## config.mk

```make
export PLATFORM = asap7
export DESIGN_NAME = port_alloc_pipe_flat
export DESIGN_NICKNAME = d
export VERILOG_FILES = /design/src/rtl/port_alloc_pipe_pkg.sv /design/src/rtl/port_alloc_pipe_if.sv /design/src/rtl/port_alloc_pipe_stage.sv /design/src/rtl/port_alloc_pipe.sv /design/src/flat_wrapper.sv
export SDC_FILE = /design/constraint.sdc
export NUM_CORES = 1
export LEC_CHECK = 0
export ABC_AREA = 1
export BUFFER_PORTS_ARGS = -buffer_cell BUFx2_ASAP7_75t_R
export CAP_MARGIN = 15
export CORE_MARGIN = 1
export CORE_UTILIZATION = 30
export CORNER = BC
export CTS_CLUSTER_DIAMETER = 20
export DETAILED_ROUTE_END_ITERATION = 8
export PLACE_DENSITY = 0.56
export SLEW_MARGIN = 30
export SYNTH_ARGS = -nofsm -noshare
export SYNTH_HDL_FRONTEND = slang
export SYNTH_SLANG_ARGS = --single-unit
```

## constraint.sdc

```tcl
# times in ps, capacitances in fF
create_clock -name clk -period 750 [get_ports clk]
set_input_delay 112.5 -clock clk [delete_from_list [all_inputs] [get_ports clk]]
set_output_delay 112.5 -clock clk [all_outputs]
set_load 5 [all_outputs]
```

## src/rtl/port_alloc_pipe_pkg.sv

```systemverilog
// Shared defaults, pick encoding and the highest-bit priority encoder for the
// deflection-router port allocator.
package port_alloc_pipe_pkg;

  localparam int DEF_NUM_PORT   = 5;
  localparam int DEF_NUM_FLIT   = 4;
  localparam int DEF_CNT_W      = 16;
  localparam int DEF_PORT_VEC_W = DEF_NUM_FLIT * DEF_NUM_PORT;

  localparam int MAX_PORT   = 32;
  localparam int PORT_IDX_W = 5;

  typedef enum logic [1:0] {
    PICK_IDLE,
    PICK_PROD,
    PICK_DEFL,
    PICK_NONE
  } pick_e;

  function automatic logic [PORT_IDX_W-1:0] hi_bit_idx(input logic [MAX_PORT-1:0] v);
    logic [PORT_IDX_W-1:0] idx;
    idx = '0;
    for (int i = 0; i < MAX_PORT; i++) begin
      if (v[i]) idx = PORT_IDX_W'(i);
    end
    return idx;
  endfunction

endpackage

```

## src/rtl/port_alloc_pipe_if.sv

```systemverilog
// Batch request / grant bundle between the router core and the port allocator.
interface port_alloc_pipe_if
  import port_alloc_pipe_pkg::*;
#(
  parameter int NUM_PORT = DEF_NUM_PORT,
  parameter int NUM_FLIT = DEF_NUM_FLIT,
  parameter int CNT_W    = DEF_CNT_W
);

  logic                         in_valid;
  logic [NUM_FLIT-1:0]          in_flit_vld;
  logic [NUM_FLIT*NUM_PORT-1:0] in_req;
  logic [NUM_PORT-1:0]          in_avail;
  logic                         cnt_clr;
  logic                         out_valid;
  logic [NUM_FLIT*NUM_PORT-1:0] out_alloc;
  logic [NUM_FLIT-1:0]          out_deflect;
  logic [NUM_FLIT-1:0]          out_nogrant;
  logic [CNT_W-1:0]             deflect_cnt;

  modport master (
    output in_valid, in_flit_vld, in_req, in_avail, cnt_clr,
    input  out_valid, out_alloc, out_deflect, out_nogrant, deflect_cnt
  );

  modport slave (
    input  in_valid, in_flit_vld, in_req, in_avail, cnt_clr,
    output out_valid, out_alloc, out_deflect, out_nogrant, deflect_cnt
  );

endinterface

```

## src/rtl/port_alloc_pipe_stage.sv

```systemverilog
// One allocation stage: grants flit IDX a productive or round-robin deflection
// port and registers the whole batch state for the next stage.
module port_alloc_stage
  import port_alloc_pipe_pkg::*;
#(
  parameter int NUM_PORT = DEF_NUM_PORT,
  parameter int NUM_FLIT = DEF_NUM_FLIT,
  parameter int IDX      = 0
) (
  input  logic                         clk,
  input  logic                         reset,
  input  logic                         cur_vld,
  input  logic [NUM_FLIT-1:0]          cur_fvld,
  input  logic [NUM_FLIT*NUM_PORT-1:0] cur_req,
  input  logic [NUM_PORT-1:0]          cur_avail,
  input  logic [NUM_FLIT*NUM_PORT-1:0] cur_alloc,
  input  logic [NUM_FLIT-1:0]          cur_deflect,
  input  logic [NUM_FLIT-1:0]          cur_nogrant,
  output logic                         nxt_vld,
  output logic [NUM_FLIT-1:0]          nxt_fvld,
  output logic [NUM_FLIT*NUM_PORT-1:0] nxt_req,
  output logic [NUM_PORT-1:0]          nxt_avail,
  output logic [NUM_FLIT*NUM_PORT-1:0] nxt_alloc,
  output logic [NUM_FLIT-1:0]          nxt_deflect,
  output logic [NUM_FLIT-1:0]          nxt_nogrant
);

  localparam int PTR_W = (NUM_PORT > 1) ? $clog2(NUM_PORT) : 1;

  logic [PTR_W-1:0]             ptr;
  logic [PTR_W-1:0]             rr_idx;
  logic [PTR_W-1:0]             ptr_next;
  logic [NUM_PORT-1:0]          my_req;
  logic [NUM_PORT-1:0]          prod;
  logic [NUM_PORT-1:0]          hi_pick;
  logic [NUM_PORT-1:0]          rr_pick;
  logic [NUM_PORT-1:0]          grant;
  logic [NUM_FLIT*NUM_PORT-1:0] alloc_upd;
  logic [NUM_FLIT-1:0]          deflect_upd;
  logic [NUM_FLIT-1:0]          nogrant_upd;
  pick_e                        pick;

  assign my_req  = cur_req[IDX*NUM_PORT +: NUM_PORT];
  assign prod    = my_req & cur_avail;
  assign hi_pick = NUM_PORT'(1) << hi_bit_idx(MAX_PORT'(prod));

  // Scan upward from ptr with wrap; the first free port wins.
  always_comb begin : rr_scan
    int   p;
    logic found;
    found  = 1'b0;
    rr_idx = ptr;
    p      = 0;
    for (int j = 0; j < NUM_PORT; j++) begin
      p = int'(ptr) + j;
      if (p >= NUM_PORT) p = p - NUM_PORT;
      if (!found && cur_avail[p]) begin
        found  = 1'b1;
        rr_idx = PTR_W'(p);
      end
    end
  end

  assign rr_pick  = NUM_PORT'(1) << rr_idx;
  assign ptr_next = (rr_idx == PTR_W'(NUM_PORT-1)) ? '0 : rr_idx + 1'b1;

  always_comb begin
    pick  = PICK_IDLE;
    grant = '0;
    if (cur_vld && cur_fvld[IDX]) begin
      if (|prod) begin
        pick  = PICK_PROD;
        grant = hi_pick;
      end else if (|cur_avail) begin
        pick  = PICK_DEFL;
        grant = rr_pick;
      end else begin
        pick  = PICK_NONE;
      end
    end
  end

  always_comb begin
    alloc_upd                                = cur_alloc;
    alloc_upd[IDX*NUM_PORT +: NUM_PORT]      = grant;
    deflect_upd                              = cur_deflect;
    deflect_upd[IDX]                         = (pick == PICK_DEFL);
    nogrant_upd                              = cur_nogrant;
    nogrant_upd[IDX]                         = (pick == PICK_NONE);
  end

  // Stage boundary: batch state handed to stage IDX+1.
  always_ff @(posedge clk or negedge reset) begin
    if (!reset) begin
      ptr         <= '0;
      nxt_vld     <= 1'b0;
      nxt_fvld    <= '0;
      nxt_req     <= '0;
      nxt_avail   <= '0;
      nxt_alloc   <= '0;
      nxt_deflect <= '0;
      nxt_nogrant <= '0;
    end else begin
      nxt_vld     <= cur_vld;
      nxt_fvld    <= cur_fvld;
      nxt_req     <= cur_req;
      nxt_avail   <= cur_avail & ~grant;
      nxt_alloc   <= alloc_upd;
      nxt_deflect <= deflect_upd;
      nxt_nogrant <= nogrant_upd;
      if (pick == PICK_DEFL) ptr <= ptr_next;
    end
  end

endmodule

```

## src/rtl/port_alloc_pipe.sv

```systemverilog
// Pipelined last-stage port allocator: input register, NUM_FLIT allocation
// stages, and a saturating deflection counter on the registered outputs.
module port_alloc_pipe
  import port_alloc_pipe_pkg::*;
#(
  parameter int NUM_PORT = DEF_NUM_PORT,
  parameter int NUM_FLIT = DEF_NUM_FLIT,
  parameter int CNT_W    = DEF_CNT_W
) (
  input logic              clk,
  input logic              reset,
  port_alloc_pipe_if.slave bus
);

  localparam int SUM_W = CNT_W + $clog2(NUM_FLIT + 1) + 1;

  logic                         vld_p0;
  logic [NUM_FLIT-1:0]          fvld_p0;
  logic [NUM_FLIT*NUM_PORT-1:0] req_p0;
  logic [NUM_PORT-1:0]          avail_p0;

  logic                         c_vld     [NUM_FLIT+1];
  logic [NUM_FLIT-1:0]          c_fvld    [NUM_FLIT+1];
  logic [NUM_FLIT*NUM_PORT-1:0] c_req     [NUM_FLIT+1];
  logic [NUM_PORT-1:0]          c_avail   [NUM_FLIT+1];
  logic [NUM_FLIT*NUM_PORT-1:0] c_alloc   [NUM_FLIT+1];
  logic [NUM_FLIT-1:0]          c_deflect [NUM_FLIT+1];
  logic [NUM_FLIT-1:0]          c_nogrant [NUM_FLIT+1];

  logic [CNT_W-1:0]             cnt;

  function automatic int unsigned popcount(input logic [NUM_FLIT-1:0] v);
    int unsigned n;
    n = 0;
    for (int i = 0; i < NUM_FLIT; i++) n = n + int'(v[i]);
    return n;
  endfunction

  function automatic logic [CNT_W-1:0] sat_add(input logic [CNT_W-1:0] a, input int unsigned b);
    logic [SUM_W-1:0] sum;
    sum = SUM_W'(a) + SUM_W'(b);
    if (sum > SUM_W'({CNT_W{1'b1}})) return {CNT_W{1'b1}};
    return sum[CNT_W-1:0];
  endfunction

  // Input boundary: batch sampled into p0; only the valid needs a reset.
  always_ff @(posedge clk or negedge reset) begin
    if (!reset) vld_p0 <= 1'b0;
    else        vld_p0 <= bus.in_valid;
  end

  always_ff @(posedge clk) begin
    fvld_p0  <= bus.in_flit_vld;
    req_p0   <= bus.in_req;
    avail_p0 <= bus.in_avail;
  end

  assign c_vld[0]     = vld_p0;
  assign c_fvld[0]    = fvld_p0;
  assign c_req[0]     = req_p0;
  assign c_avail[0]   = avail_p0;
  assign c_alloc[0]   = '0;
  assign c_deflect[0] = '0;
  assign c_nogrant[0] = '0;

  for (genvar k = 0; k < NUM_FLIT; k++) begin : g_stage
    port_alloc_stage #(
      .NUM_PORT (NUM_PORT),
      .NUM_FLIT (NUM_FLIT),
      .IDX      (k)
    ) u_stage (
      .clk         (clk),
      .reset       (reset),
      .cur_vld     (c_vld[k]),
      .cur_fvld    (c_fvld[k]),
      .cur_req     (c_req[k]),
      .cur_avail   (c_avail[k]),
      .cur_alloc   (c_alloc[k]),
      .cur_deflect (c_deflect[k]),
      .cur_nogrant (c_nogrant[k]),
      .nxt_vld     (c_vld[k+1]),
      .nxt_fvld    (c_fvld[k+1]),
      .nxt_req     (c_req[k+1]),
      .nxt_avail   (c_avail[k+1]),
      .nxt_alloc   (c_alloc[k+1]),
      .nxt_deflect (c_deflect[k+1]),
      .nxt_nogrant (c_nogrant[k+1])
    );
  end

  assign bus.out_valid   = c_vld[NUM_FLIT];
  assign bus.out_alloc   = c_alloc[NUM_FLIT];
  assign bus.out_deflect = c_deflect[NUM_FLIT];
  assign bus.out_nogrant = c_nogrant[NUM_FLIT];
  assign bus.deflect_cnt = cnt;

  // Counts the batch currently on the outputs; clear wins over the increment.
  always_ff @(posedge clk or negedge reset) begin
    if (!reset)                cnt <= '0;
    else if (bus.cnt_clr)      cnt <= '0;
    else if (bus.out_valid)    cnt <= sat_add(cnt, popcount(bus.out_deflect));
  end

endmodule

```

## src/flat_wrapper.sv

```systemverilog
// flat-port wrapper written by rule: the top's interface ports become plain ports
module port_alloc_pipe_flat import port_alloc_pipe_pkg::*;
#(
  parameter int NUM_PORT = DEF_NUM_PORT,
  parameter int NUM_FLIT = DEF_NUM_FLIT,
  parameter int CNT_W    = DEF_CNT_W
)
  (clk, reset, bus_in_valid, bus_in_flit_vld, bus_in_req, bus_in_avail, bus_cnt_clr, bus_out_valid, bus_out_alloc, bus_out_deflect, bus_out_nogrant, bus_deflect_cnt);
  port_alloc_pipe_if #(.NUM_PORT(NUM_PORT), .NUM_FLIT(NUM_FLIT), .CNT_W(CNT_W)) bus_i ();
  input logic clk;
  input logic reset;
  input wire logic [$bits(bus_i.in_valid)-1:0] bus_in_valid;
  input wire logic [$bits(bus_i.in_flit_vld)-1:0] bus_in_flit_vld;
  input wire logic [$bits(bus_i.in_req)-1:0] bus_in_req;
  input wire logic [$bits(bus_i.in_avail)-1:0] bus_in_avail;
  input wire logic [$bits(bus_i.cnt_clr)-1:0] bus_cnt_clr;
  output wire logic [$bits(bus_i.out_valid)-1:0] bus_out_valid;
  output wire logic [$bits(bus_i.out_alloc)-1:0] bus_out_alloc;
  output wire logic [$bits(bus_i.out_deflect)-1:0] bus_out_deflect;
  output wire logic [$bits(bus_i.out_nogrant)-1:0] bus_out_nogrant;
  output wire logic [$bits(bus_i.deflect_cnt)-1:0] bus_deflect_cnt;
  assign bus_i.in_valid = bus_in_valid;
  assign bus_i.in_flit_vld = bus_in_flit_vld;
  assign bus_i.in_req = bus_in_req;
  assign bus_i.in_avail = bus_in_avail;
  assign bus_i.cnt_clr = bus_cnt_clr;
  assign bus_out_valid = bus_i.out_valid;
  assign bus_out_alloc = bus_i.out_alloc;
  assign bus_out_deflect = bus_i.out_deflect;
  assign bus_out_nogrant = bus_i.out_nogrant;
  assign bus_deflect_cnt = bus_i.deflect_cnt;
  port_alloc_pipe #(.NUM_PORT(NUM_PORT), .NUM_FLIT(NUM_FLIT), .CNT_W(CNT_W)) u_core (.clk(clk), .reset(reset), .bus(bus_i));
endmodule
```

# == Word-level counts from Yosys, hierarchy flattened ==
# Index checks and enable logic that the tools add are counted.
# totals
regBits,219
inputBits,33
# op_classes
add_sub_neg,44
magnitude_cmp,41
n_eq_ne,12
n_shift,8
n_mux,167
n_bitwise,10
n_reduce_logical,45
# ops
cell,count
less-than comparator 32 x 5 -> 1 bit (second input constant),20
2-to-1 mux 32 bit,20
2-to-1 mux 5 bit,16
subtractor 4 x 3 -> 5 bit (second input constant),16
2-to-1 mux 3 bit,24
2-to-1 mux 1 bit,67
greater-or-equal comparator 4 x 3 -> 1 bit (second input constant),16
2-to-1 mux 16 bit,4
binary-select mux 1 bit (select 3 bit),20
adder 20 x 1 -> 20 bit,2
OR reduction 5 bit,8
bitwise AND 5 bit,7
adder 3 x 2 -> 4 bit (second input constant),8
2-to-1 mux 2 bit,16
adder 16 x 20 -> 20 bit,1
> comparator 20 x 16 -> 1 bit (second input constant),1
logical AND 1 bit,20
left shift 1 x 3 -> 5 bit (first input constant),4
left shift 1 x 5 -> 5 bit (first input constant),4
adder 3 x 1 -> 4 bit (second input constant),4
adder 3 x 3 -> 4 bit (second input constant),4
equality test 2 bit (second input constant),8
logical NOT 1 bit,16
subtractor 3 x 3 -> 4 bit (second input constant),4
6 further kinds,17

# == Longest topological paths before layout ==
# Gate-level depths: netlist of run 1.
# logic_depth
word_depth,24
mapped_depth,19
ltp_nobuf,18

# == By module ==
# Synthesis of run 1 repeated with hierarchy kept, for this count alone.
# hier_totals
hier_cells,1613
hier_area_um2,221.499
# modules_own_cells
mod,n_inst,cells_per_inst,area_per_inst_um2,seq_area_each_um2
port_alloc_stage (u_core.g_stage[1].u_stage ...),3,345,47.516,23.124
port_alloc_stage (u_core.g_stage[0].u_stage),1,365,49.426,23.124
port_alloc_pipe,1,213,29.524,14.901

# == Worst setup path before layout of run 1 ==
# No wires, ideal clock.
# synth_path
path_kind,register to register
from,register u_core.g_stage[3].u_stage.nxt_deflect[1]
to,"register u_core.cnt[3], in the netlist u_core.bus.deflect_cnt[3]"
setup_time_ps,16.1
arrival_ps,333.7
path_slack_ps,400.2
path_stages_with_launch,14
n_path_buf,0
synth_period_minus_slack_ps,349.8
cell_sequence,DFFASRHQNx1 -> FAx1 -> FAx1 -> FAx1 -> NAND2x1 -> NOR2x1 -> AND3x1 -> AND3x1 -> AND3x1 -> AND3x1 -> AND2x2 -> INVx1 -> OA21x2 -> OAI22x1
# synth_via
elab_chain_cells,11
# synth_rtl
item,line_no,rtl
"start, declared",port_alloc_pipe_stage.sv:24,"output logic [NUM_FLIT-1:0] nxt_deflect,"
"start signal, assigned",port_alloc_pipe_stage.sv:109,nxt_deflect <= deflect_upd;
adder 1 x 1 -> 2 bit (*),port_alloc_pipe.sv:35,for (int i = 0; i < NUM_FLIT; i++) n = n + int'(v[i]);
adder 20 x 1 -> 20 bit (*) (2 in series),port_alloc_pipe.sv:35,
adder 16 x 20 -> 20 bit (*),port_alloc_pipe.sv:41,sum = SUM_W'(a) + SUM_W'(b);
> comparator 20 x 16 -> 1 bit,port_alloc_pipe.sv:42,if (sum > SUM_W'({CNT_W{1'b1}})) return {CNT_W{1'b1}};
2-to-1 mux 1 bit,port_alloc_pipe.sv:42,
2-to-1 mux 1 bit,port_alloc_pipe.sv:101,"else if (bus.out_valid) cnt <= sat_add(cnt, popcount(bus.out_deflect));"
2-to-1 mux 1 bit,port_alloc_pipe.sv:100,else if (bus.cnt_clr) cnt <= '0;
2-to-1 mux 16 bit (*),port_alloc_pipe.sv:43,return sum[CNT_W-1:0];
2-to-1 mux 16 bit (*),port_alloc_pipe.sv:101,
2-to-1 mux 16 bit (*),port_alloc_pipe.sv:100,
"end signal, assigned",port_alloc_pipe.sv:101,
"end, declared",port_alloc_pipe.sv:30,logic [CNT_W-1:0] cnt;
# Every way passes the cells marked *; elsewhere a longest branch is shown, timed or not. The select of a mux whose other input is x is not followed.
# A chain may end at the register's enable or synchronous reset.

# == Worst setup path in the final report of run 1 ==
# layout_path
from,register u_core.g_stage[0].u_stage.ptr[2]
to,register u_core.g_stage[0].u_stage.nxt_alloc[0]
# layout_via
elab_chain_cells,22
elab_cells_between_ends,55
classes_between,9 x add/sub; 5 x order compare; 1 x shift; 32 x mux; 8 x reduce/logical
# layout_rtl
item,line_no,rtl
"start, declared",port_alloc_pipe_stage.sv:30,logic [PTR_W-1:0] ptr;
"start signal, assigned",port_alloc_pipe_stage.sv:111,if (pick == PICK_DEFL) ptr <= ptr_next;
branches (longest 17 deep; another with subtractor 4 x 3 -> 5 bit),--,
2-to-1 mux 3 bit (*),port_alloc_pipe_stage.sv:57,if (!found && cur_avail[p]) begin
left shift 1 x 3 -> 5 bit (*),port_alloc_pipe_stage.sv:64,assign rr_pick = NUM_PORT'(1) << rr_idx;
2-to-1 mux 5 bit (*),port_alloc_pipe_stage.sv:74,end else if (|cur_avail) begin
2-to-1 mux 5 bit (*),port_alloc_pipe_stage.sv:71,if (|prod) begin
2-to-1 mux 5 bit (*),port_alloc_pipe_stage.sv:70,if (cur_vld && cur_fvld[IDX]) begin
named net u_core.g_stage[0].u_stage.grant[0],port_alloc_pipe_stage.sv:37,logic [NUM_PORT-1:0] grant;
"end signal, assigned",port_alloc_pipe_stage.sv:108,nxt_alloc <= alloc_upd;
"end, declared",port_alloc_pipe_stage.sv:23,"output logic [NUM_FLIT*NUM_PORT-1:0] nxt_alloc,"
# Mark *: on every way through the listed nets, which the timed path passes. The select of a mux whose other input is x is not followed.

==> impl_results.md, run 1 <==
- Layout cell share with drive strength beyond 1: 0.176
- Hold WS: 24.3 ps
- P_int: 1.08 mW
- Final Hold Fails: 0
- CTS Buf Count: 17
- Final Wtd Congestion: 0.541
- Post-DP HPWL: 2.23 mm
- Count leader, synth: INVx1
- First-pass GRT wire length: 4.73 mm
- Peak VDD IR: 0.00286 V
- Clock sink total: 183
- Cts hold-fix bufs: 0
- Post-synthesis sequential area ratio: 0.413
- Core area: 532 um2
- Ports: 78
- Htree depth: 4
- Sequential share of power: 0.166
- DP Cell Count: 1583
- Vias/cell: 6.17
- Clock transition at path regs: 13 ps
- Clock power share: 0.170
- Worst-margin pin slew: 201 ps
- Worst hold endpoint: u_core.g_stage[0].u_stage.nxt_req[10]$_DFF_PN0_
- Synthesized area: 162 um2
- Final WL: 2.85 mm
- RSZ-0062 raised after global routing: no
- Synthesized area per cell: 0.130 um2
- Post-synth ARST share: 0.842
- Vias in the first global route: 9464
- CP Launch Type: flip-flop
- Commonest cells post-synth: INVx1 (255), DFFASRHQNx1 (154), NAND2x1 (132)
- Area share of the largest cell type after synthesis: 0.360
- Dpl ws: 338 ps
- Yosys reg bits: 183
- Outcome: completed
- Crit path setup slack, layout: 330 ps
- FMAX: 2380 MHz
- Cell type with the largest total area after synthesis: DFFASRHQNx1
- CTS tree: done
- Largest cells by area after synthesis: DFFASRHQNx1 (36%), OAI21x1 (7.7%), NAND2x1 (7.1%)
- Final std cells w/o fill: 1616
- Die ar.: 637 um2
- Die width: 25.2 um
- M2 wire length: 1.19 mm
- Row Count: 85
- Switch Pwr: 1.37 mW
- Worst r2r src: u_core.g_stage[0].u_stage.ptr[2]$_DFFE_PN0P_
- Worst path arrival time: 466 ps
- Syn-to-layout area delta: 13.0%
- GRT Overall Usage: 0.0576
- Initial Utilization: 0.305
- # fillers: 2524
- Max Cap Viol: 0
- Wire per inst: 1.76 um
- Worst Setup End Kind: flip-flop
- Gr ovfl total: 0
- Via count: 9968
- Crit Path Max Fanout: 12
- Die height: 25.2 um
- Logic pwr share: 0.664
- Critical path class: reg -> reg
- M4 routed WL: 157 um
- Min-delay src: u_core.req_p0[10]$_DFF_P_
- LEAKAGE: 88.5 nW
- Final setup vio count: 0
- Max Slew Vio Count: 0
- I/O Buffers: 77
- Relative slew slack: 0.373
- R2r endpoint: u_core.g_stage[0].u_stage.nxt_alloc[0]$_DFF_PN0_
- Iter 0 DRT Violations: 197
- Yosys cell types: 44
- DRT antenna net count: 0
- Post-Synthesis Cells: 1242
- Yosys warnings: 1
- Resized cells post-CTS: 0
- Period utilisation layout: 0.560
- Switching share of power: 0.559
- Clock tree buffer depth: 2
- Final setup skew: 6.09 ps
- Worst r2r path cells: 14
- DR DRC count: 0
- CTS root buf: BUFx8
- Hold Path Class: reg -> reg
- Worst reg-to-reg setup slack: 330 ps
- Fin nets: 1469
- Worst-Skew Late Latency: 63 ps
- WL M3: 1.43 mm
- Pwr per Cell Area: 13400 nW/um2
- Setup TNS: 0 ps
- DR pass1 iterations: 3
- Post-synth top flop: DFFASRHQNx1
- Largest net degree at the start of global routing: 97
- N_diodes: 0
- Worst Hold Depth: 1
- WP data required: 795 ps
- Post-CTS setup buffer count: 0
- Tmin final: 420 ps
[layout by cell type (no fill, tap or decap), types with 3 or more instances in the layout]
cell type / count
INVx1: 255
DFFASRHQNx1: 154
TIEHIx1: 154
NAND2x1: 132
NOR2x1: 120
OAI21x1: 107
AOI21x1: 94
BUFx2: 76
AND2x2: 50
AO21x1: 38
DFFHQNx1: 29
AND3x1: 28
NAND3x1: 20
NAND2x2: 18
NOR2x2: 17
BUFx16f: 17
OA21x2: 16
INVx2: 15
NOR3x1: 14
XOR2x2: 7
OAI22x1: 7
OR5x1: 6
AO22x1: 6
AND5x1: 5
OR2x2: 5
AOI211x1: 5
XNOR2x2: 5
OR4x1: 4
INVx8: 4
AND4x1: 3
INVx4: 3
AO32x1: 3
FAx1: 3
INVx5: 3
[worst max-delay path by stage]
stage,startpoint,end,depth (start not counted)
after floorplan,u_core.g_stage[3].u_stage.nxt_deflect[1]$_DFF_PN0_,u_core.bus.deflect_cnt[3]$_DFFE_PN0P_,13
after global placement,u_core.g_stage[0].u_stage.ptr[2]$_DFFE_PN0P_,u_core.g_stage[0].u_stage.nxt_alloc[3]$_DFF_PN0_,14
after detailed placement,u_core.g_stage[0].u_stage.ptr[2]$_DFFE_PN0P_,u_core.g_stage[0].u_stage.nxt_alloc[1]$_DFF_PN0_,14
after CTS,u_core.g_stage[0].u_stage.ptr[2]$_DFFE_PN0P_,u_core.g_stage[0].u_stage.nxt_alloc[0]$_DFF_PN0_,14
after global routing,u_core.g_stage[0].u_stage.ptr[2]$_DFFE_PN0P_,u_core.g_stage[0].u_stage.nxt_alloc[2]$_DFF_PN0_,14
final,u_core.g_stage[0].u_stage.ptr[2]$_DFFE_PN0P_,u_core.g_stage[0].u_stage.nxt_alloc[0]$_DFF_PN0_,14
[cells by family (layout without fill, tap and decap cells)]
group,count (synthesis),after routing,synth area share
and+or+nand+nor,424,424,0.261
other,1,154,0.000270
AOI/OAI and AO/OA,282,282,0.199
buffers and inverters,336,387,0.110
DFF,183,183,0.413
xor gates and xnor gates,13,13,0.0130
adders and majority gates,3,3,0.00378
[routing by layer]
layer | vias to the layer above | share of wire | global-route usage
M7 | - | 0 | 0
M6 | 0 | 0 | 0
M5 | 0 | 0.026 | 0.0192
M4 | 72 | 0.055 | 0.0155
M3 | 332 | 0.50 | 0.114
M2 | 5521 | 0.42 | 0.133
M1 | 4043 | - | -
[stage by stage]
| stage | area [um2] | utilization | total power [mW] |
|---|---|---|---|
| after detailed placement | 174 | 0.327 | 2.04 |
| final | 183 | 0.344 | 2.45 |
| after floorplan | 169 | - | 1.93 |
| after global routing | 183 | 0.344 | 2.56 |
| after global placement | 174 | 0.327 | 2.04 |
| after CTS | 183 | 0.344 | 2.46 |
[power by group through the flow]
stage	Sequential (mW)	Combinational, mW	Clock, mW
global placement	0.414	1.62	0
floorplan	0.354	1.57	0
CTS	0.407	1.63	0.425
finish	0.406	1.62	0.415
detailed placement	0.413	1.63	0
global route	0.410	1.71	0.438
[flip-flops by register name, indices dropped and copies added, names as in the netlist, 4 cells and up]
signal	count
u_core.g_stage.u_stage.nxt_deflect	10
u_core.g_stage.u_stage.ptr	12
u_core.g_stage.u_stage.nxt_alloc	50
u_core.fvld_p0	4
u_core.g_stage.u_stage.nxt_fvld	6
u_core.g_stage.u_stage.nxt_req	30
u_core.g_stage.u_stage.nxt_vld	4
u_core.g_stage.u_stage.nxt_nogrant	10
u_core.g_stage.u_stage.nxt_avail	15
u_core.bus.deflect_cnt	16
u_core.req_p0	20
u_core.avail_p0	5
[area by class of cell]
| class | count | area, um2 | share of cell area |
|---|---|---|---|
| Inverter | 276 | 12.6 | 0.0686 |
| Timing Repair Buffer | 79 | 6.09 | 0.0333 |
| Clock buffer | 17 | 5.31 | 0.0290 |
| Sequential cell | 183 | 66.8 | 0.365 |
| Tie cell | 154 | 6.74 | 0.0368 |
| Multi-Input combinational cell | 722 | 77.3 | 0.422 |
| Tap cell | 170 | 4.96 | 0.0271 |
| Clock inverter | 15 | 3.37 | 0.0184 |
[worst max-delay path, cell delays in order, from the launching register on]
cell	delay, ps
DFFASRHQNx1	79
XNOR2x1	70
NOR2x1	36
INVx2	19
OAI21x1	10
OAI21x1	11
OAI21x1	28
NAND2x1	26
NOR2x2	18
AOI21x1	16
INVx1	10
OAI21x1	18
NAND2x1	21
OAI21x1	16
AND2x2	16
Note: power is estimated with default switching activity, not from simulation.
==> run 2, diff against run 1 <==
==> constraint.sdc (replaced) <==
# times in ps, capacitances in fF
create_clock -name clk -period 400 [get_ports clk]
set_input_delay 60 -clock clk [delete_from_list [all_inputs] [get_ports clk]]
set_output_delay 60 -clock clk [all_outputs]
set_load 5 [all_outputs]
==> impl_results.md, run 2 (synthesized netlist as in run 1, its figures left out) <==
- DP Cell Count: 1599 (was 1583)
- Vias/cell: 6.10 (was 6.17)
- Worst Hold Depth: 2 (was 1)
- Outcome: completed (unchanged)
- Peak VDD IR: 0.00571 V (was 0.00286 V)
- Top Registers: u_core.g_stage.u_stage.nxt_alloc (50), u_core.g_stage.u_stage.nxt_req (30), u_core.req_p0 (20) (unchanged)
- Min-delay src: bus_in_valid (was u_core.req_p0[10]$_DFF_P_)
- Final setup skew: 8.43 ps (was 6.09 ps)
- GRT Overall Usage: 0.0584 (was 0.0576)
- Initial Utilization: 0.305 (unchanged)
- Crit Path Max Fanout: 7 (was 12)
- Period utilisation layout: 0.934 (was 0.560)
- Die ar.: 637 um2 (unchanged)
- Worst path arrival time: 420 ps (was 466 ps)
- Relative slew slack: 0.532 (was 0.373)
- Worst-margin pin slew: 150 ps (was 201 ps)
- Max Slew Vio Count: 0 (unchanged)
- Total power: 4.64 mW (was 2.45 mW)
- Via count: 10100 (was 9968)
- Tmin final: 374 ps (was 420 ps)
- CTS Buf Count: 17 (unchanged)
- Htree depth: 4 (unchanged)
- Cts hold-fix bufs: 30 (was 0)
- Final Wtd Congestion: 0.552 (was 0.541)
- Worst-Skew Late Latency: 66 ps (was 63 ps)
- Post-CTS setup buffer count: 0 (unchanged)
- CTS root buf: BUFx8 (unchanged)
- Clock transition at path regs: 14 ps (was 13 ps)
- DRT antenna net count: 0 (unchanged)
- Resized cells post-CTS: 0 (unchanged)
- Wire per inst: 1.74 um (was 1.76 um)
- Row Count: 85 (unchanged)
- Syn-to-layout area delta: 15.2% (was 13.0%)
- WP data required: 446 ps (was 795 ps)
- Max Cap Viol: 0 (unchanged)
- Critical path class: reg -> reg (unchanged)
- Hold WS: 4.03 ps (was 24.3 ps)
- Gr ovfl total: 0 (unchanged)
- Worst Setup End Kind: flip-flop (unchanged)
- Clock sink total: 183 (unchanged)
- Worst hold endpoint: u_core.vld_p0$_DFF_PN0_ (was u_core.g_stage[0].u_stage.nxt_req[10]$_DFF_PN0_)
- Final WL: 2.89 mm (was 2.85 mm)
- Vias in the first global route: 9753 (was 9464)
- DR pass1 iterations: 4 (was 3)
- Die height: 25.2 um (unchanged)
- LEAKAGE: 90.9 nW (was 88.5 nW)
- Final setup vio count: 0 (unchanged)
- R2r endpoint: u_core.g_stage[0].u_stage.nxt_alloc[2]$_DFF_PN0_ (was u_core.g_stage[0].u_stage.nxt_alloc[0]$_DFF_PN0_)
- Final Hold Fails: 0 (unchanged)
- Post-DP HPWL: 2.29 mm (was 2.23 mm)
- I/O Buffers: 77 (unchanged)
- FMAX: 2680 MHz (was 2380 MHz)
- Layout cell share with drive strength beyond 1: 0.201 (was 0.176)
- Worst r2r src: u_core.g_stage[0].u_stage.ptr[2]$_DFFE_PN0P_ (unchanged)
- First-pass GRT wire length: 4.81 mm (was 4.73 mm)
- N_diodes: 0 (unchanged)
- Final std cells w/o fill: 1661 (was 1616)
- CP Launch Type: flip-flop (unchanged)
- Pwr per Cell Area: 24800 nW/um2 (was 13400 nW/um2)
- Worst r2r path cells: 15 (was 14)
- Clock tree buffer depth: 2 (unchanged)
- CTS tree: done (unchanged)
- Core area: 532 um2 (unchanged)
- Setup TNS: 0 ps (unchanged)
- Number of flip-flops in the largest register: 50 (unchanged)
- Largest net degree at the start of global routing: 65 (was 97)
- Hold Path Class: in -> reg (was reg -> reg)
- Fin nets: 1514 (was 1469)
- Die width: 25.2 um (unchanged)
- RSZ-0062 raised after global routing: no (unchanged)
- Top reg by flops: u_core.g_stage.u_stage.nxt_alloc (unchanged)
- Ports: 78 (unchanged)
- Most common cell after layout, fill and taps aside: INVx1 (unchanged)
- Most frequent cells in the layout: INVx1 (255), DFFASRHQNx1 (154), TIEHIx1 (154) (unchanged)
- DR DRC count: 0 (unchanged)
- Worst reg-to-reg setup slack: 26 ps (was 330 ps)
- Iter 0 DRT Violations: 167 (was 197)
[run 2: power breakdown]
group          total [mW]  switching, mW  internal (mW)
Clock               0.785          0.358          0.427
Sequential          0.711         0.0965          0.614
Combinational        3.14           2.13           1.01
[run 2: final cells by class]
class / instances / area (um2)
inverters: 276 / 12.6
multi-input cells: 722 / 77.3
clock buffers: 17 / 5.31
flip-flops and latches: 183 / 66.8
well taps: 170 / 4.96
tie cells: 154 / 6.74
clock inverters: 15 / 3.57
fillers: 2488 / 345
repair buffers: 124 / 9.36
[run 2: worst max-delay path by stage]
stage                                                  startpoint                                                to  slack (ps)
4_1_cts        u_core.g_stage[3].u_stage.nxt_deflect[1]$_DFF_PN0_             u_core.bus.deflect_cnt[4]$_DFFE_PN0P_          28
3_5_place_dp   u_core.g_stage[3].u_stage.nxt_deflect[1]$_DFF_PN0_             u_core.bus.deflect_cnt[5]$_DFFE_PN0P_          31
6_report             u_core.g_stage[0].u_stage.ptr[2]$_DFFE_PN0P_  u_core.g_stage[0].u_stage.nxt_alloc[2]$_DFF_PN0_          26
2_1_floorplan  u_core.g_stage[3].u_stage.nxt_deflect[1]$_DFF_PN0_             u_core.bus.deflect_cnt[3]$_DFFE_PN0P_          50
3_3_place_gp         u_core.g_stage[1].u_stage.ptr[2]$_DFFE_PN0P_  u_core.g_stage[1].u_stage.nxt_alloc[8]$_DFF_PN0_          37
5_1_grt              u_core.g_stage[0].u_stage.ptr[2]$_DFFE_PN0P_  u_core.g_stage[0].u_stage.nxt_alloc[2]$_DFF_PN0_          10
[run 2: per-stage QoR]
step                setup slack (ps)   util  area (um2)
finish                          26.2  0.351         187
global route                    9.61  0.351         187
detailed placement              30.6  0.330         176
CTS                             28.2  0.351         187
floorplan                       50.2      -         169
global placement                37.0  0.330         176
[run 2: routing by layer]
layer	GRT usage	wire, um
M6	0	0
M3	0.117	1460
M4	0.0155	126
M2	0.136	1230
M7	0	0
M5	0.0173	71
[run 2: worst max-delay path, cell delays in order (launching register included)]
cell	delay, ps
DFFASRHQNx1	66
XNOR2x1	45
BUFx3	28
OAI21x1	10
AOI21x1	18
NOR3x1	16
OAI21x1	32
NOR2x2	22
INVx2	15
OAI21x1	11
NAND2x1	12
AOI21x1	17
INVx1	17
NAND2x1	11
OAI21x1	13
AND2x2	16
==> run 3, diff against run 2 <==
--- a/config.mk
+++ b/config.mk
@@ -13,6 +13,9 @@
 export CORNER = BC
 export CTS_CLUSTER_DIAMETER = 20
 export DETAILED_ROUTE_END_ITERATION = 8
+export GPL_ROUTABILITY_DRIVEN = 0
+export GPL_TIMING_DRIVEN = 0
+export HOLD_SLACK_MARGIN = 12.0
 export PLACE_DENSITY = 0.56
 export SLEW_MARGIN = 30
 export SYNTH_ARGS = -nofsm -noshare
==> impl_results.md, run 3 (synthesized netlist as in run 1, its figures left out) <==
- Htree depth: 4 (unchanged)
- Clock sink total: 183 (unchanged)
- Initial Utilization: 0.305 (unchanged)
- Worst r2r src: u_core.g_stage[3].u_stage.nxt_deflect[1]$_DFF_PN0_ (was u_core.g_stage[0].u_stage.ptr[2]$_DFFE_PN0P_)
- Die ar.: 637 um2 (unchanged)
- Setup TNS: 0 ps (unchanged)
- Max Cap Viol: 0 (unchanged)
- Final std cells w/o fill: 1742 (was 1661)
- DRT antenna net count: 0 (unchanged)
- Clock transition at path regs: 14 ps (about the same)
- Critical Path Slowest Stage Cell: DFFASRHQNx1 (unchanged)
- Period utilisation layout: 0.954 (was 0.934)
- Vias/cell: 6.02 (was 6.10)
- Most frequent cells in the layout: INVx1 (256), BUFx2 (187), DFFASRHQNx1 (154), TIEHIx1 (154), NAND2x1 (132) (was INVx1 (255), DFFASRHQNx1 (154), TIEHIx1 (154))
- Outcome: completed (unchanged)
- Resized cells post-CTS: 0 (unchanged)
- Hold Path Class: in -> reg (unchanged)
- Worst-margin pin slew: 106 ps (was 150 ps)
- CTS Buf Count: 17 (unchanged)
- CP Launch Type: flip-flop (unchanged)
- Die width: 25.2 um (unchanged)
- Wire per inst: 1.67 um (was 1.74 um)
- Post-DP Area: 180 um2 (was 176 um2)
- Crit path setup slack, layout: 18.4 ps (was 26.2 ps)
- Gr ovfl total: 0 (unchanged)
- Design Area, Final: 193 um2 (was 187 um2)
- Min-delay src: bus_in_req[4] (was bus_in_valid)
- RSZ-0062 raised after global routing: no (unchanged)
- I/O Buffers: 77 (unchanged)
- Core area: 532 um2 (unchanged)
- Crit Path Max Fanout: 6 (was 7)
- M2 usage: 0.134 (was 0.136)
- DP Cell Count: 1644 (was 1599)
- Most common cell after layout, fill and taps aside: INVx1 (unchanged)
- Via count: 10500 (was 10100)
- Max Slew Vio Count: 0 (unchanged)
- Critical path class: reg -> reg (unchanged)
- WP buf/inv: 1 (was 3)
- DR DRC count: 0 (unchanged)
- Final setup skew: 9.43 ps (was 8.43 ps)
- M3 Usage GRT: 0.117 (about the same)
- Peak VDD IR: 0.00523 V (was 0.00571 V)
- Crit-path max cell delay: 52 ps (was 66 ps)
- Worst path arrival time: 425 ps (was 420 ps)
- Switching share of power: 0.549 (was 0.558)
- Ports: 78 (unchanged)
- Relative slew slack: 0.667 (was 0.532)
- Iter 0 DRT Violations: 190 (was 167)
- Clock tree buffer depth: 2 (unchanged)
- Multi-input gate area: 77.3 um2 (unchanged)
- Fin nets: 1595 (was 1514)
- Worst Setup End Kind: flip-flop (unchanged)
- Top Registers: u_core.g_stage.u_stage.nxt_alloc (50), u_core.g_stage.u_stage.nxt_req (30), u_core.req_p0 (20) (unchanged)
- Syn-to-layout area delta: 19.2% (was 15.2%)
- WP data required: 444 ps (was 446 ps)
- Gr busiest metal: M2 (unchanged)
- Logic pwr share: 0.692 (was 0.677)
- M4 GRT Util: 0.0184 (was 0.0155)
- Largest net degree at the start of global routing: 65 (unchanged)
- FMAX: 2620 MHz (was 2680 MHz)
- CTS root buf: BUFx8 (unchanged)
- # fillers: 2596 (was 2488)
- CTS tree: done (unchanged)
- Post-CTS setup buffer count: 0 (unchanged)
- First-pass GRT wire length: 4.82 mm (was 4.81 mm)
- Dpl ws: 18.3 ps (was 30.6 ps)
- Row Count: 85 (unchanged)
- GRT Overall Usage: 0.0585 (was 0.0584)
- Layout cell share with drive strength beyond 1: 0.241 (was 0.201)
- Clock power share: 0.167 (was 0.169)
- Sequential Area: 66.8 um2 (unchanged)
- Worst-Skew Late Latency: 66 ps (about the same)
- Tmin final: 382 ps (was 374 ps)
- Top reg by flops: u_core.g_stage.u_stage.nxt_alloc (unchanged)
- Hold WS: 15.3 ps (was 4.03 ps)
- Final Hold Fails: 0 (unchanged)
- Final setup vio count: 0 (unchanged)
- Number of flip-flops in the largest register: 50 (unchanged)
- Final WL: 2.92 mm (was 2.89 mm)
- Final core occ: 0.363 (was 0.351)
- Switch Pwr: 2.57 mW (was 2.59 mW)
- N_diodes: 0 (unchanged)
- Critical Path Source: u_core.g_stage[3].u_stage.nxt_deflect[1]$_DFF_PN0_ (was u_core.g_stage[0].u_stage.ptr[2]$_DFFE_PN0P_)
- Sequential share of power: 0.141 (was 0.153)
- Cts hold-fix bufs: 62 (was 30)
- Die height: 25.2 um (unchanged)
- Most frequent cell on the critical path: AND3x1 (was OAI21x1)
- P_int: 2.11 mW (was 2.05 mW)
- Worst-path cell chain: FAx1 -> FAx1 -> FAx1 -> NAND2x1 -> NOR2x1 -> AND3x1 -> AND3x1 -> AND3x1 -> AND3x1 -> AND2x2 -> INVx1 -> OA21x2 -> OAI22x1 (was XNOR2x1 -> BUFx3 -> OAI21x1 -> AOI21x1 -> NOR3x1 -> OAI21x1 -> NOR2x2 -> INVx2 -> OAI21x1 -> NAND2x1 -> AOI21x1 -> INVx1 -> NAND2x1 -> OAI21x1 -> AND2x2)
- Worst path top cell family by delay: simple AND/OR/NAND/NOR gates (was compound AO/OA/AOI/OAI gates)
- Total power: 4.69 mW (was 4.64 mW)
- Vias in the first global route: 9999 (was 9753)
- LEAKAGE: 96.5 nW (was 90.9 nW)
- Post-DP HPWL: 2.29 mm (about the same)
- DR pass1 iterations: 4 (unchanged)
- Pwr per Cell Area: 24300 nW/um2 (was 24800 nW/um2)
[run 3: cell types whose count changed in the layout (fill, tap and decap cells not counted), sizes merged]
cell and change:
BUF +82, CKINVDC -3, INV +2
[run 3: tightest hold or removal path, stage by stage]
cell and delay, ps:
BUFx2 10, BUFx2 12, BUFx2 12
[run 3: worst paths after layout]
| check | endpoint | slack [ps] | cells past startpoint |
|---|---|---|---|
| max | u_core.bus.deflect_cnt[5]$_DFFE_PN0P_ | 18 | 13 |
| min | u_core.req_p0[4]$_DFF_P_ | 15 | 3 |
| max reg2reg | u_core.bus.deflect_cnt[5]$_DFFE_PN0P_ | 18 | 13 |
| min reg2reg | u_core.g_stage[0].u_stage.nxt_req[12]$_DFF_PN0_ | 25 | 1 |
| max in group asynchronous | u_core.bus.deflect_cnt[12]$_DFFE_PN0P_ | 296 | 4 |
| min in group asynchronous | u_core.g_stage[1].u_stage.nxt_req[14]$_DFF_PN0_ | 24 | 3 |
[run 3: power by group through the flow]
| stage | clock, mW | combinational (mW) | sequential (mW) |
|---|---|---|---|
| floorplan | 0 | 2.95 | 0.664 |
| global placement | 0 | 3.23 | 0.675 |
| detailed placement | 0 | 3.24 | 0.672 |
| CTS | 0.798 | 3.26 | 0.660 |
| global route | 0.822 | 3.41 | 0.664 |
| finish | 0.782 | 3.24 | 0.659 |
[run 3: metal layers]
layer  wire length [um]  share of wire
M7                    0              0
M6                    0              0
M5                   62          0.021
M4                  145          0.050
M3                 1480           0.51
M2                 1230           0.42
[run 3: cell type report]
class / count / area share
Clock buffer: 18 / 0.0298
Sequential cell: 183 / 0.346
Tie cell: 154 / 0.0349
Clock inverter: 14 / 0.0134
Inverter: 276 / 0.0650
Multi-Input combinational cell: 722 / 0.400
Tap cell: 170 / 0.0257
Timing Repair Buffer: 145 / 0.0575
Buffer: 60 / 0.0274
